## src/rtl/can_tx_queue.sv

```systemverilog
// can_tx_queue: DEPTH-slot CAN transmit queue with a launch/handshake FSM toward the CAN controller.
// Define CAN_TX_PRIORITY_EN to pop the lowest id first; the default build pops oldest first.
module can_tx_queue #(
  parameter int DEPTH = 4
) (
  input  logic        clk,
  input  logic        rst,
  input  logic        wr_en,
  input  logic [10:0] wr_id,
  input  logic [7:0]  wr_data,
  output logic        full,
  output logic        empty,
  output logic [3:0]  count,
  output logic        overflow,
  output logic [10:0] id,
  output logic [7:0]  data,
  output logic        send,
  input  logic        busy
);
  // state     | meaning
  // IDLE      | wait for a queued message while the controller is free
  // LAUNCH    | pop selected slot, latch id/data, strobe send
  // WAIT_BUSY | wait for controller to accept; 16-cycle timeout drops the frame
  // WAIT_DONE | frame in progress, wait for busy to fall

  localparam int AW = (DEPTH > 1) ? $clog2(DEPTH) : 1;
  localparam logic [3:0] TIMEOUT = 4'd15;

  typedef enum logic [1:0] {IDLE, LAUNCH, WAIT_BUSY, WAIT_DONE} state_t;

  state_t      state;
  logic [3:0]  timer;
  logic [10:0] slot_id   [DEPTH];
  logic [7:0]  slot_data [DEPTH];
  logic [AW-1:0] wr_idx;
  logic [AW-1:0] rd_idx;
  logic        push;
  logic        pop;

  assign full  = (count == 4'(DEPTH));
  assign empty = (count == 4'd0);
  assign push  = wr_en && !full;
  assign pop   = (state == LAUNCH);

`ifdef CAN_TX_PRIORITY_EN
  logic [DEPTH-1:0] slot_valid;
  logic             free_found;
  logic             sel_found;
  logic [10:0]      sel_id;

  // Strict less-than keeps the lowest slot index on equal ids.
  always_comb begin
    wr_idx     = '0;
    rd_idx     = '0;
    free_found = 1'b0;
    sel_found  = 1'b0;
    sel_id     = '0;
    for (int i = 0; i < DEPTH; i++) begin
      if (!slot_valid[i] && !free_found) begin
        wr_idx     = AW'(i);
        free_found = 1'b1;
      end
      if (slot_valid[i] && (!sel_found || slot_id[i] < sel_id)) begin
        rd_idx    = AW'(i);
        sel_id    = slot_id[i];
        sel_found = 1'b1;
      end
    end
  end

  always_ff @(posedge clk or posedge rst) begin
    if (rst) begin
      slot_valid <= '0;
    end else begin
      if (pop)  slot_valid[rd_idx] <= 1'b0;
      if (push) slot_valid[wr_idx] <= 1'b1;
    end
  end
`else
  // DEPTH need not be a power of two, so pointers wrap explicitly.
  always_ff @(posedge clk or posedge rst) begin
    if (rst) begin
      wr_idx <= '0;
      rd_idx <= '0;
    end else begin
      if (push) wr_idx <= (wr_idx == AW'(DEPTH - 1)) ? '0 : wr_idx + AW'(1);
      if (pop)  rd_idx <= (rd_idx == AW'(DEPTH - 1)) ? '0 : rd_idx + AW'(1);
    end
  end
`endif

  always_ff @(posedge clk) begin
    if (push) begin
      slot_id[wr_idx]   <= wr_id;
      slot_data[wr_idx] <= wr_data;
    end
  end

  always_ff @(posedge clk or posedge rst) begin
    if (rst) begin
      count    <= 4'd0;
      overflow <= 1'b0;
    end else begin
      overflow <= wr_en && full;
      case ({push, pop})
        2'b10:   count <= count + 4'd1;
        2'b01:   count <= count - 4'd1;
        default: count <= count;
      endcase
    end
  end

  always_ff @(posedge clk or posedge rst) begin
    if (rst) begin
      state <= IDLE;
      timer <= 4'd0;
      send  <= 1'b0;
      id    <= 11'd0;
      data  <= 8'd0;
    end else begin
      send <= 1'b0;
      case (state)
        IDLE: begin
          if (!empty && !busy) state <= LAUNCH;
        end
        LAUNCH: begin
          id    <= slot_id[rd_idx];
          data  <= slot_data[rd_idx];
          send  <= 1'b1;
          timer <= TIMEOUT;
          state <= WAIT_BUSY;
        end
        WAIT_BUSY: begin
          if (busy)              state <= WAIT_DONE;
          else if (timer == 4'd0) state <= IDLE;
          else                   timer <= timer - 4'd1;
        end
        WAIT_DONE: begin
          if (!busy) state <= IDLE;
        end
        default: state <= IDLE;
      endcase
    end
  end
endmodule
```

## config.mk

```make
export PLATFORM = asap7
export DESIGN_NAME = can_tx_queue
export DESIGN_NICKNAME = d
export VERILOG_FILES = /design/src/rtl/can_tx_queue.sv
export SDC_FILE = /design/constraint.sdc
export NUM_CORES = 1
export LEC_CHECK = 0
export BUFFER_PORTS_ARGS = -buffer_cell BUFx2_ASAP7_75t_R
export CAP_MARGIN = 20
export CORE_MARGIN = 1.2
export CORE_UTILIZATION = 40
export CORNER = TC
export CTS_CLUSTER_SIZE = 28
export DETAILED_ROUTE_END_ITERATION = 16
export GPL_ROUTABILITY_DRIVEN = 0
export PLACE_DENSITY = 0.62
export SLEW_MARGIN = 20
export SYNTH_ARGS = -nofsm -noshare
export SYNTH_HDL_FRONTEND = slang
export SYNTH_SLANG_ARGS = --single-unit
```

## constraint.sdc

```tcl
# times in ps, capacitances in fF
create_clock -name clk -period 478 [get_ports clk]
set_input_delay 119.5 -clock clk [delete_from_list [all_inputs] [get_ports clk]]
set_output_delay 119.5 -clock clk [all_outputs]
set_load 5 [all_outputs]
```

==> results of run 1 <==
[per-layer routing]
metal / GRT usage / share of wire / vias up / routed length (µm)
M7: 0 / 0 / - / 0
M6: 0 / 0 / 0 / 0
M5: 0.01998 / 0.024 / 0 / 35
M4: 0.02116 / 0.085 / 38 / 124
M3: 0.1322 / 0.47 / 254 / 692
M2: 0.1612 / 0.42 / 2712 / 608
M1: - / - / 1951 / -
[worst min path at each step]
stage	cells after the start	slack (ps)	from	end
3_3_place_gp	1	60	timer[3]$_DFFE_PP0P_	timer[3]$_DFFE_PP0P_
2_1_floorplan	1	58	timer[3]$_DFFE_PP0P_	timer[3]$_DFFE_PP0P_
5_1_grt	1	61	timer[3]$_DFFE_PP0P_	timer[3]$_DFFE_PP0P_
4_1_cts	1	59	timer[3]$_DFFE_PP0P_	timer[3]$_DFFE_PP0P_
3_5_place_dp	1	61	timer[3]$_DFFE_PP0P_	timer[3]$_DFFE_PP0P_
6_report	1	59	timer[3]$_DFFE_PP0P_	timer[3]$_DFFE_PP0P_
[logic make-up after synthesis]
family	share of synthesized area
buf+inv	0.1050
fa+ha+maj	0.002721
compound gates	0.2074
flops	0.4723
other cells	0.0005831
simple gates	0.1949
xor+xnor	0.01710
[final cells by class]
cell class / instances / area [µm²]
Fill cell: 934 / 101.4
Sequential cell: 111 / 35.43
Multi-Input combinational cell: 325 / 31.67
Timing Repair Buffer: 58 / 4.359
Inverter: 95 / 4.199
Tap cell: 100 / 2.916
Clock buffer: 12 / 1.866
Tie cell: 35 / 1.531
Clock inverter: 4 / 0.2916
[registers in the layout, indices dropped and copies added (netlist names)]
register   cells
slot_id       44
slot_data     32
id            11
data           8
count          4
timer          4
rd_idx         2
state          2
wr_idx         2
overflow       1
send           1
[cells in the mapped netlist (8+ instances only)]
master | n | area, µm²
AO21x1 | 70 | 6.124
AND3x1 | 43 | 3.762
AO21x2 | 11 | 1.123
INVx1 | 92 | 4.024
NAND2x1 | 44 | 3.849
OA211x2 | 43 | 5.016
DFFASRHQNx1 | 35 | 13.27
XNOR2x2 | 8 | 1.283
DFFHQNx1 | 76 | 22.16
NOR2x1 | 41 | 3.587
BUFx2 | 22 | 1.604
BUFx3 | 8 | 0.6998
OR3x1 | 21 | 1.837
OA21x2 | 24 | 2.449
[power by group]
group / internal, µW / switching (µW) / total, µW
clock network: 81.2 / 92.0 / 173
logic: 333 / 365 / 698
registers: 510 / 89.5 / 599
total: 924 / 546 / 1470
[critical path, stage by stage (launching register included)]
cell	delay [ps]
DFFASRHQNx1	91
NAND3x2	46
NOR2x1	20
BUFx2	34
[per-stage QoR]
stage | hold WS (ps) | utilization | instances | setup WS, ps
2_1_floorplan | 57.79 | - | 604 | 123.1
3_3_place_gp | 59.74 | 0.4360 | 724 | 115.2
3_5_place_dp | 60.56 | 0.4360 | 724 | 111.5
4_1_cts | 59.00 | 0.4478 | 740 | 95.45
5_1_grt | 61.25 | 0.4478 | 740 | 83.18
6_report | 58.75 | 0.4478 | 740 | 98.94
==> results.md, run 1 <==
* CTS root buffer: BUFx4
* CTS max path bufs at 2
* Highest clock rate at 2.638 GHz
* IO Pins at 50
* Total Routed Length at 1460 µm
* Worst-Skew Late Latency at 67 ps
* CTS Buf Count at 9
* Worst Setup SP: count[1]$_DFFE_PP0P_
* Required time of the worst setup path at 359 ps
* Setup crit end: full
* Post-route DRC at 0
* Final net count at 659
* Worst relative slew slack at 0.4168
* Hold Vio Cnt, Final at 0
* HP Class: register to register
* Hpwl dp at 957.6 µm
* Core area at 183.7 µm²
* Die height at 16.09 µm
* DRT Pass-1 Iters at 4
* Tcrit/Tclk final at 0.7930
* Total Routing Usage GR at 0.06851
* R2r worst-path depth at 8
* Antenna diode count at 0
* CP Capture Type: output port
* Hold-fix buffer count after cts at 0
* Iteration-0 DRC Markers at 120
* Pin count of the biggest net entering global routing at 54
* Gr ovfl total at 0
* Htree depth at 3
* Tmin final at 379.1 ps
* Commonest non-fill, non-tap cell in the layout: INVx1
* CTS sink count at 111
* Syn Std Cell Area at 75.01 µm²
* Count of final max-slew check failures at 0
* Setup Viol. Count Final at 0
* First-pass GRT wire length at 2269 µm
* Post-CTS setup buffers at 0
* Share of layout cells above drive strength 1 at 0.2656
* Resize count post-CTS at 0
* Critical Path AT at 260 ps
* Yosys warns at 1
* Routed vias at 4,955
* Count of input and output buffers at 49
* Worst-path clk slew at 31 ps
* Initial core utilization at 0.4083
* RSZ-0062 raised after global routing: no
* Main synth FF type: DFFHQNx1
* DR vias/cell at 6.696
* Final Power at 1470 µW
* Status: complete, no violations
* Startpoint types: register
* Worst vdd rail ir drop at 4083 µV
* Reg2reg setup slack at 136 ps
* Area grow syn2layout at 9.660%
* Row cnt at 50
* Final ANT Viol Nets at 0
* Syn_area_per_cell at 0.1316 µm²
* Netlist cell types at 31
* Crit path max fanout at 8
* Setup TNS Final at 0 ps
* TritonCTS clock tree: built
* Wirelength per Cell at 1.973 µm
* Synth Register Bits at 111
* R2r startpoint: count[1]$_DFFE_PP0P_
* Leak pwr at 0.06012 µW
* Vias in the first global route at 4,370
* Die X-Extent at 16.09 µm
* Least-Margin Pin Slew at 186.6 ps
* Mapped Cells at 570
* WS Path Type: register to output port
* Seq/Total Area, Yosys at 0.4723
* FF-to-FF End: count[2]$_DFFE_PP0P_
* Synth async-reset ratio at 0.3153
* PwrDens at 17,870 mW/mm²
* Most frequent cells in the layout: INVx1, DFFHQNx1, AO21x1, BUFx2, NAND2x1
* Full die area at 259.0 µm²
* Clock Skews at 4.159 ps
* Design area at 82.26 µm²
* Placed instance area at 80.10 µm²
* Max_cap viols at 0
No activity file was read; power rests on OpenSTA's default activity.
==> inputs of run 2 (changes only) <==
--- a/config.mk
+++ b/config.mk
@@ -5,6 +5,7 @@
 export SDC_FILE = /design/constraint.sdc
 export NUM_CORES = 1
 export LEC_CHECK = 0
+export ABC_AREA = 1
 export BUFFER_PORTS_ARGS = -buffer_cell BUFx2_ASAP7_75t_R
 export CAP_MARGIN = 20
 export CORE_MARGIN = 1.2
==> constraint.sdc (replaced) <==
# times in ps, capacitances in fF
create_clock -name clk -period 350 [get_ports clk]
set_input_delay 87.5 -clock clk [delete_from_list [all_inputs] [get_ports clk]]
set_output_delay 87.5 -clock clk [all_outputs]
set_load 5 [all_outputs]
==> run 2 against run 1 <==
Net effect:
- synthesized cell count fell by 5.6%
- clock skew rose by 0.85 ps
- combinational power rose by 49%
- clock-buffer cell count fell by 2
- die area rose by 1.0%
- worst setup slack got worse by 85 ps
- via count fell by 4.7%
- register-to-register slack got worse by 87 ps
- sequential share of layout area fell by 0.96 points
- final cell count fell by 3.2%
- critical path type unchanged
- highest routed layer unchanged
==> results.md, run 2 <==
* DR vias/cell at 6.594 (was 6.696)
* DRT Pass-1 Iters at 2 (was 4)
* CTS max path bufs at 2 (unchanged)
* Wirelength per Cell at 1.895 µm (was 1.973 µm)
* Worst path cell trace: INVx2, NAND2x1, NOR2x1, BUFx2 (was NAND3x2, NOR2x1, BUFx2)
* Area grow syn2layout at 10.81% (was 9.660%)
* Die height at 16.18 µm (was 16.09 µm)
* Largest register FFs at 44 (unchanged)
* Area occupied by multi-input gates at 34.93 µm² (was 31.67 µm²)
* Register area at 35.43 µm² (unchanged)
* Core Util, Final at 0.4544 (was 0.4478)
* Inst Count DP at 700 (was 724)
* Slowest cell on crit path: DFFASRHQNx1 (unchanged)
* Final Power at 2087 µW (was 1470 µW)
* Antenna diode count at 0 (unchanged)
* Synth area leaders: DFFHQNx1, DFFASRHQNx1, OA21x2, NAND2x1, AO21x1 (was DFFHQNx1, DFFASRHQNx1, AO21x1, OA211x2, INVx1)
* Routed vias at 4,721 (was 4,955)
* Share of layout cells above drive strength 1 at 0.3458 (was 0.2656)
* Seq/Total Area, Yosys at 0.4666 (was 0.4723)
* Resize count post-CTS at 0 (unchanged)
* Tmin final at 336.1 ps
* CTS sink count at 111 (unchanged)
* Placed instance area at 81.74 µm² (was 80.10 µm²)
* Total Routed Length at 1357 µm (was 1460 µm)
* Htree depth at 3 (unchanged)
* Final ANT Viol Nets at 0 (unchanged)
* Worst-path clk slew at 32 ps (was 31 ps)
* TritonCTS clock tree: built (unchanged)
* Commonest non-fill, non-tap cell in the layout: NAND2x1 (was INVx1)
* Worst vdd rail ir drop at 6141 µV (was 4083 µV)
* IO Pins at 50 (unchanged)
* Gr ovfl total at 0 (unchanged)
* Yosys top cell area share at 0.2919 (was 0.2954)
* Fin cells at 716 (was 740)
* Die X-Extent at 16.18 µm (was 16.09 µm)
* Netlist cell types at 26 (was 31)
* PwrDens at 24,810 mW/mm² (was 17,870 mW/mm²)
* Max_cap viols at 0 (unchanged)
* Core area at 185.2 µm² (was 183.7 µm²)
* Synth Register Bits at 111 (unchanged)
* Hold-fix buffer count after cts at 0 (unchanged)
* Setup Viol. Count Final at 0 (unchanged)
* Commonest cells post-synth: NAND2x1, OA21x2, DFFHQNx1, AO21x1, INVx1 (was INVx1, DFFHQNx1, AO21x1, NAND2x1)
* Syn Std Cell Area at 75.93 µm² (was 75.01 µm²)
* WS Path Type: register to output port (unchanged)
* Count of input and output buffers at 49 (unchanged)
* Largest register by flop count: slot_id (unchanged)
* Initial core utilization at 0.4101 (was 0.4083)
* Design area at 84.14 µm² (was 82.26 µm²)
* RSZ-0062 raised after global routing: no (unchanged)
* Clock Skews at 5.009 ps (was 4.159 ps)
* Least-Margin Pin Slew at 160.8 ps (was 186.6 ps)
* Most common cell in the synthesized netlist: NAND2x1 (was INVx1)
* CTS Buf Count at 9 (unchanged)
* Wire length on M4 at 96 µm (was 124 µm)
* M2 wire length at 568 µm (was 608 µm)
* Total Routing Usage GR at 0.06499 (was 0.06851)
* Count of final max-slew check failures at 0 (unchanged)
* Full die area at 261.7 µm² (was 259.0 µm²)
* DR WL M3 at 667 µm (was 692 µm)
* Required time of the worst setup path at 263 ps (was 359 ps)
* Hpwl dp at 873.3 µm (was 957.6 µm)
* Highest clock rate at 2.975 GHz
* Critical Path AT at 249 ps (was 260 ps)
* Main synth FF type: DFFHQNx1 (unchanged)
* Hold Vio Cnt, Final at 0 (unchanged)
* HP Class: input pin to register (was register to register)
* Biggest regs: slot_id: 44 flops, slot_data: 32 flops, id: 11 flops (unchanged)
* Tcrit/Tclk final at 0.9602
* Yosys warns at 1 (unchanged)
* Status: complete, no violations (unchanged)
* Leak pwr at 0.06231 µW (was 0.06012 µW)
* Final net count at 636 (was 659)
* Post-route DRC at 0 (unchanged)
* Area leader, netlist: DFFHQNx1 (unchanged)
* Worst relative slew slack at 0.4974 (was 0.4168)
* Pin count of the biggest net entering global routing at 41 (was 54)
* First-pass GRT wire length at 2207 µm (was 2269 µm)
* Iteration-0 DRC Markers at 69 (was 120)
* Mapped Cells at 538 (was 570)
* Syn_area_per_cell at 0.1411 µm² (was 0.1316 µm²)
* Worst-Skew Late Latency at 68 ps (was 67 ps)
* CTS root buffer: BUFx4 (unchanged)
* Row cnt at 50 (unchanged)
* Fill count at 934 (unchanged)
* Vias in the first global route at 4,488 (was 4,370)
* Crit path max fanout at 5 (was 8)
* Startpoint types: register (unchanged)
* Worst hold margin at 34.32 ps (was 58.75 ps)
* Synth async-reset ratio at 0.3153 (unchanged)
* Most frequent cells in the layout: NAND2x1, OA21x2, DFFHQNx1, AO21x1, BUFx2 (was INVx1, DFFHQNx1, AO21x1, BUFx2, NAND2x1)
* CP Capture Type: output port (unchanged)
* Max stage delay on crit path at 86 ps (was 91 ps)
## run 2: cell type report
type / count / share of cell area
Tap cell: 100 / 0.03466
Multi-Input combinational cell: 349 / 0.4152
Clock buffer: 10 / 0.01612
Timing Repair Buffer: 64 / 0.06082
Sequential cell: 111 / 0.4211
Inverter: 42 / 0.02253
Clock inverter: 5 / 0.01144
Tie cell: 35 / 0.01819
## run 2: path summary, 6_finish.rpt
check	startpoint	end	slack (ps)	cells past startpoint
worst max register to register	count[2]$_DFFE_PP0P_	slot_id[1][10]$_DFFE_PP_	48	8
worst min register to register	id[7]$_DFFE_PP0P_	id[7]$_DFFE_PP0P_	57	1
max in group asynchronous	rst	id[0]$_DFFE_PP0P_	262	3
worst min-delay path	wr_en	overflow$_DFF_PP0_	34	2
worst max-delay path	count[2]$_DFFE_PP0P_	full	14	4
min in group asynchronous	rst	send$_DFF_PP0_	56	3
## run 2: routing by layer
metal  GRT usage  vias to the layer above  share of wire
M1             -                     1870              -
M2        0.1487                     2642           0.42
M3        0.1310                      177           0.49
M4       0.02427                       32          0.071
M5       0.01254                        0          0.018
M6             0                        0              0
M7             0                        -              0
## run 2: critical path, delay by kind of cell (launching register included)
family	cells	cell delay, ps
DFF	1	86
and+or+nand+nor	2	37
buffers and inverters	2	55
## run 2: kinds of logic after synthesis
kind of cell | synth area share
compound gates | 0.2581
simple gates | 0.1845
flops | 0.4666
buf+inv | 0.07277
xor+xnor | 0.01478
fa+ha+maj | 0.002688
other cells | 0.0005760
## run 2: metrics by stage
stage                     TNS, ps  worst slack (ps)
after floorplan            -9.256            -9.256
after CTS                       0             2.756
after detailed placement        0             49.37
after global placement          0             54.73
final                           0             13.91
after global routing            0             2.634
## run 2: where the power goes
| part | switching, µW | internal, µW | total [µW] |
|---|---|---|---|
| clock network | 133 | 85.9 | 219 |
| logic | 538 | 506 | 1040 |
| registers | 135 | 688 | 823 |
| total | 807 | 1280 | 2090 |
## run 2: what timing repair did
item                       CTS  global route
hold endpoints to repair     0             0
setup endpoints to repair    0             1
setup buffers                0             1
==> inputs of run 3 (changes only) <==
--- a/config.mk
+++ b/config.mk
@@ -5,7 +5,6 @@
 export SDC_FILE = /design/constraint.sdc
 export NUM_CORES = 1
 export LEC_CHECK = 0
-export ABC_AREA = 1
 export BUFFER_PORTS_ARGS = -buffer_cell BUFx2_ASAP7_75t_R
 export CAP_MARGIN = 20
 export CORE_MARGIN = 1.2
==> run 3 against run 2 <==
Net effect:
- die area shrank 1.0%
- clock skew rose by 0.50 ps
- wire length up 7.4%
- clock-buffer cell count unchanged
- maximum frequency is 0.13% lower
- sequential share of layout area grew 0.61 points
- worst hold slack better by 5.1 ps
- critical path type unchanged
==> results.md, run 3 (same netlist as run 1, synthesis figures left out) <==
* Status: complete, no violations (unchanged)
* WS Path Type: register to output port (unchanged)
* Worst-path clk slew at 33 ps (was 32 ps)
* Setup TNS Final at 0 ps (unchanged)
* Post-CTS setup buffers at 0 (unchanged)
* Htree depth at 3 (unchanged)
* Max_cap viols at 0 (unchanged)
* Total Routing Usage GR at 0.06916 (was 0.06499)
* Crit path max-delay family: flip-flops (unchanged)
* Critical Path AT at 249 ps (about the same)
* Hpwl dp at 947.2 µm (was 873.3 µm)
* Core area at 183.7 µm² (was 185.2 µm²)
* Gr ovfl total at 0 (unchanged)
* Biggest regs: slot_id: 44 flops, slot_data: 32 flops, id: 11 flops (unchanged)
* Full die area at 259.0 µm² (was 261.7 µm²)
* Hold Vio Cnt, Final at 0 (unchanged)
* Routed vias at 5,016 (was 4,721)
* CTS Buf Count at 9 (unchanged)
* CP Capture Type: output port (unchanged)
* FF-to-FF End: count[2]$_DFFE_PP0P_ (was slot_id[1][10]$_DFFE_PP_)
* Count of input and output buffers at 49 (unchanged)
* Worst relative slew slack at 0.4433 (was 0.4974)
* Startpoint types: register (unchanged)
* DRT Pass-1 Iters at 5 (was 2)
* Largest register by flop count: slot_id (unchanged)
* CP Buf/Inv Count at 1 (was 2)
* Core Util, Final at 0.4514 (was 0.4544)
* Final ANT Viol Nets at 0 (unchanged)
* Hold path start: wr_id[9] (was wr_en)
* Crit path max fanout at 8 (was 5)
* Area occupied by multi-input gates at 31.73 µm² (was 34.93 µm²)
* PwrDens at 23,990 mW/mm² (was 24,810 mW/mm²)
* HP Class: input pin to register (unchanged)
* Largest register FFs at 44 (unchanged)
* Hold worst-path end: slot_id[3][9]$_DFFE_PP_ (was overflow$_DFF_PP0_)
* Count of final max-slew check failures at 0 (unchanged)
* Area grow syn2layout at 10.55% (was 10.81%)
* Least-Margin Pin Slew at 178.2 ps (was 160.8 ps)
* R2r startpoint: count[0]$_DFFE_PP0P_ (was count[2]$_DFFE_PP0P_)
* Slowest cell on crit path: DFFASRHQNx1 (unchanged)
* Initial core utilization at 0.4083 (was 0.4101)
* CTS max path bufs at 2 (unchanged)
* Leak pwr at 0.06094 µW (was 0.06231 µW)
* DR vias/cell at 6.706 (was 6.594)
* Setup Viol. Count Final at 0 (unchanged)
* Fill count at 954 (was 934)
* Pin count of the biggest net entering global routing at 79 (was 41)
* Vias in the first global route at 4,503 (was 4,488)
* Die height at 16.09 µm (was 16.18 µm)
* Share of layout cells above drive strength 1 at 0.2762 (was 0.3458)
* Total Routed Length at 1458 µm (was 1357 µm)
* Reg2reg setup slack at 20 ps (was 48 ps)
* Worst vdd rail ir drop at 5344 µV (was 6141 µV)
* Hold-fix buffer count after cts at 0 (unchanged)
* Final net count at 667 (was 636)
* CTS sink count at 111 (unchanged)
* Antenna diode count at 0 (unchanged)
* Wirelength per Cell at 1.949 µm (was 1.895 µm)
* Most frequent cells in the layout: INVx1, DFFHQNx1, AO21x1, BUFx2 (was NAND2x1, OA21x2, DFFHQNx1, AO21x1, BUFx2)
* RSZ-0062 raised after global routing: no (unchanged)
* Tmin final at 336.5 ps (was 336.1 ps)
* TritonCTS clock tree: built (unchanged)
* IO Pins at 50 (unchanged)
* Worst-Skew Late Latency at 69 ps (was 68 ps)
* Post-route DRC at 0 (unchanged)
* Clock Skews at 5.512 ps (was 5.009 ps)
* Iteration-0 DRC Markers at 109 (was 69)
* Max stage delay on crit path at 86 ps (about the same)
* Commonest non-fill, non-tap cell in the layout: INVx1 (was NAND2x1)
* Die X-Extent at 16.09 µm (was 16.18 µm)
* Highest clock rate at 2.972 GHz (was 2.975 GHz)
* Register area at 35.43 µm² (unchanged)
* Placed instance area at 81.09 µm² (was 81.74 µm²)
* CTS root buffer: BUFx4 (unchanged)
* Worst path cell trace: NAND3x2, NOR2x1, BUFx2 (was INVx2, NAND2x1, NOR2x1, BUFx2)
* Setup WS pre-CTS at 28.04 ps (was 49.37 ps)
* Required time of the worst setup path at 263 ps (about the same)
* Worst setup margin at 13.49 ps (was 13.91 ps)
* Row cnt at 50 (unchanged)
* First-pass GRT wire length at 2293 µm (was 2207 µm)
* Hold Crit Depth at 2 (unchanged)
* R2r worst-path depth at 8 (unchanged)
* Resize count post-CTS at 0 (unchanged)
* Design area at 82.93 µm² (was 84.14 µm²)
* Tcrit/Tclk final at 0.9614 (was 0.9602)
run 3: cell types whose count changed in the layout (fill, tap and decap cells not counted), sizes merged, moves of 18 or more:
cell	before	now
NAND2	103	45
OR3	3	21
AO21	59	81
OA211	0	43
AOI22	19	0
INV	45	100
NOR2	12	41
AND2	23	4
OA21	96	24
AND3	2	43
run 3: area by class of cell:
type                            instances  share of cell area
Clock buffer                           10             0.01319
Clock inverter                          6            0.008966
Inverter                               95             0.05063
Multi-Input combinational cell        325              0.3826
Sequential cell                       111              0.4272
Tap cell                              100             0.03516
Tie cell                               35             0.01846
Timing Repair Buffer                   66             0.06382
run 3: per-layer routing:
layer / vias to the layer above / wire [µm] / track usage
M2: 2776 / 648 / 0.1679
M5: 0 / 39 / 0.02170
M3: 235 / 663 / 0.1314
M7: - / 0 / 0
M1: 1967 / - / -
M6: 0 / 0 / 0
M4: 38 / 106 / 0.01681
run 3: worst reg2reg max path: cells and delay by family (launching register included):
| kind | cells | stage delay (ps) |
|---|---|---|
| flops | 1 | 86 |
| compound gates | 3 | 81 |
| fa+ha+maj | 1 | 35 |
| buf+inv | 1 | 15 |
| simple gates | 3 | 108 |
run 3: metrics by stage:
step	hold slack (ps)	cells	total power, µW
after floorplan	57.78	604	1690
after global routing	34.53	748	2062
after global placement	59.57	732	1797
final	39.43	748	1990
after CTS	37.23	748	1993
after detailed placement	60.07	732	1807
run 3: power breakdown:
part | total [µW] | switching [µW] | internal (µW)
combinational | 987 | 517 | 471
sequential | 806 | 110 | 696
clock | 196 | 131 | 65.8
run 3: worst max path at each step:
stage	start	end	slack (ps)	cells after the start
after detailed placement	count[0]$_DFFE_PP0P_	count[2]$_DFFE_PP0P_	28	8
final	count[0]$_DFFE_PP0P_	empty	13	3
after global routing	count[0]$_DFFE_PP0P_	empty	2	3
after global placement	count[0]$_DFFE_PP0P_	count[2]$_DFFE_PP0P_	35	8
after CTS	count[0]$_DFFE_PP0P_	empty	11	3
after floorplan	state[0]$_DFFE_PP0P_	count[2]$_DFFE_PP0P_	4	10
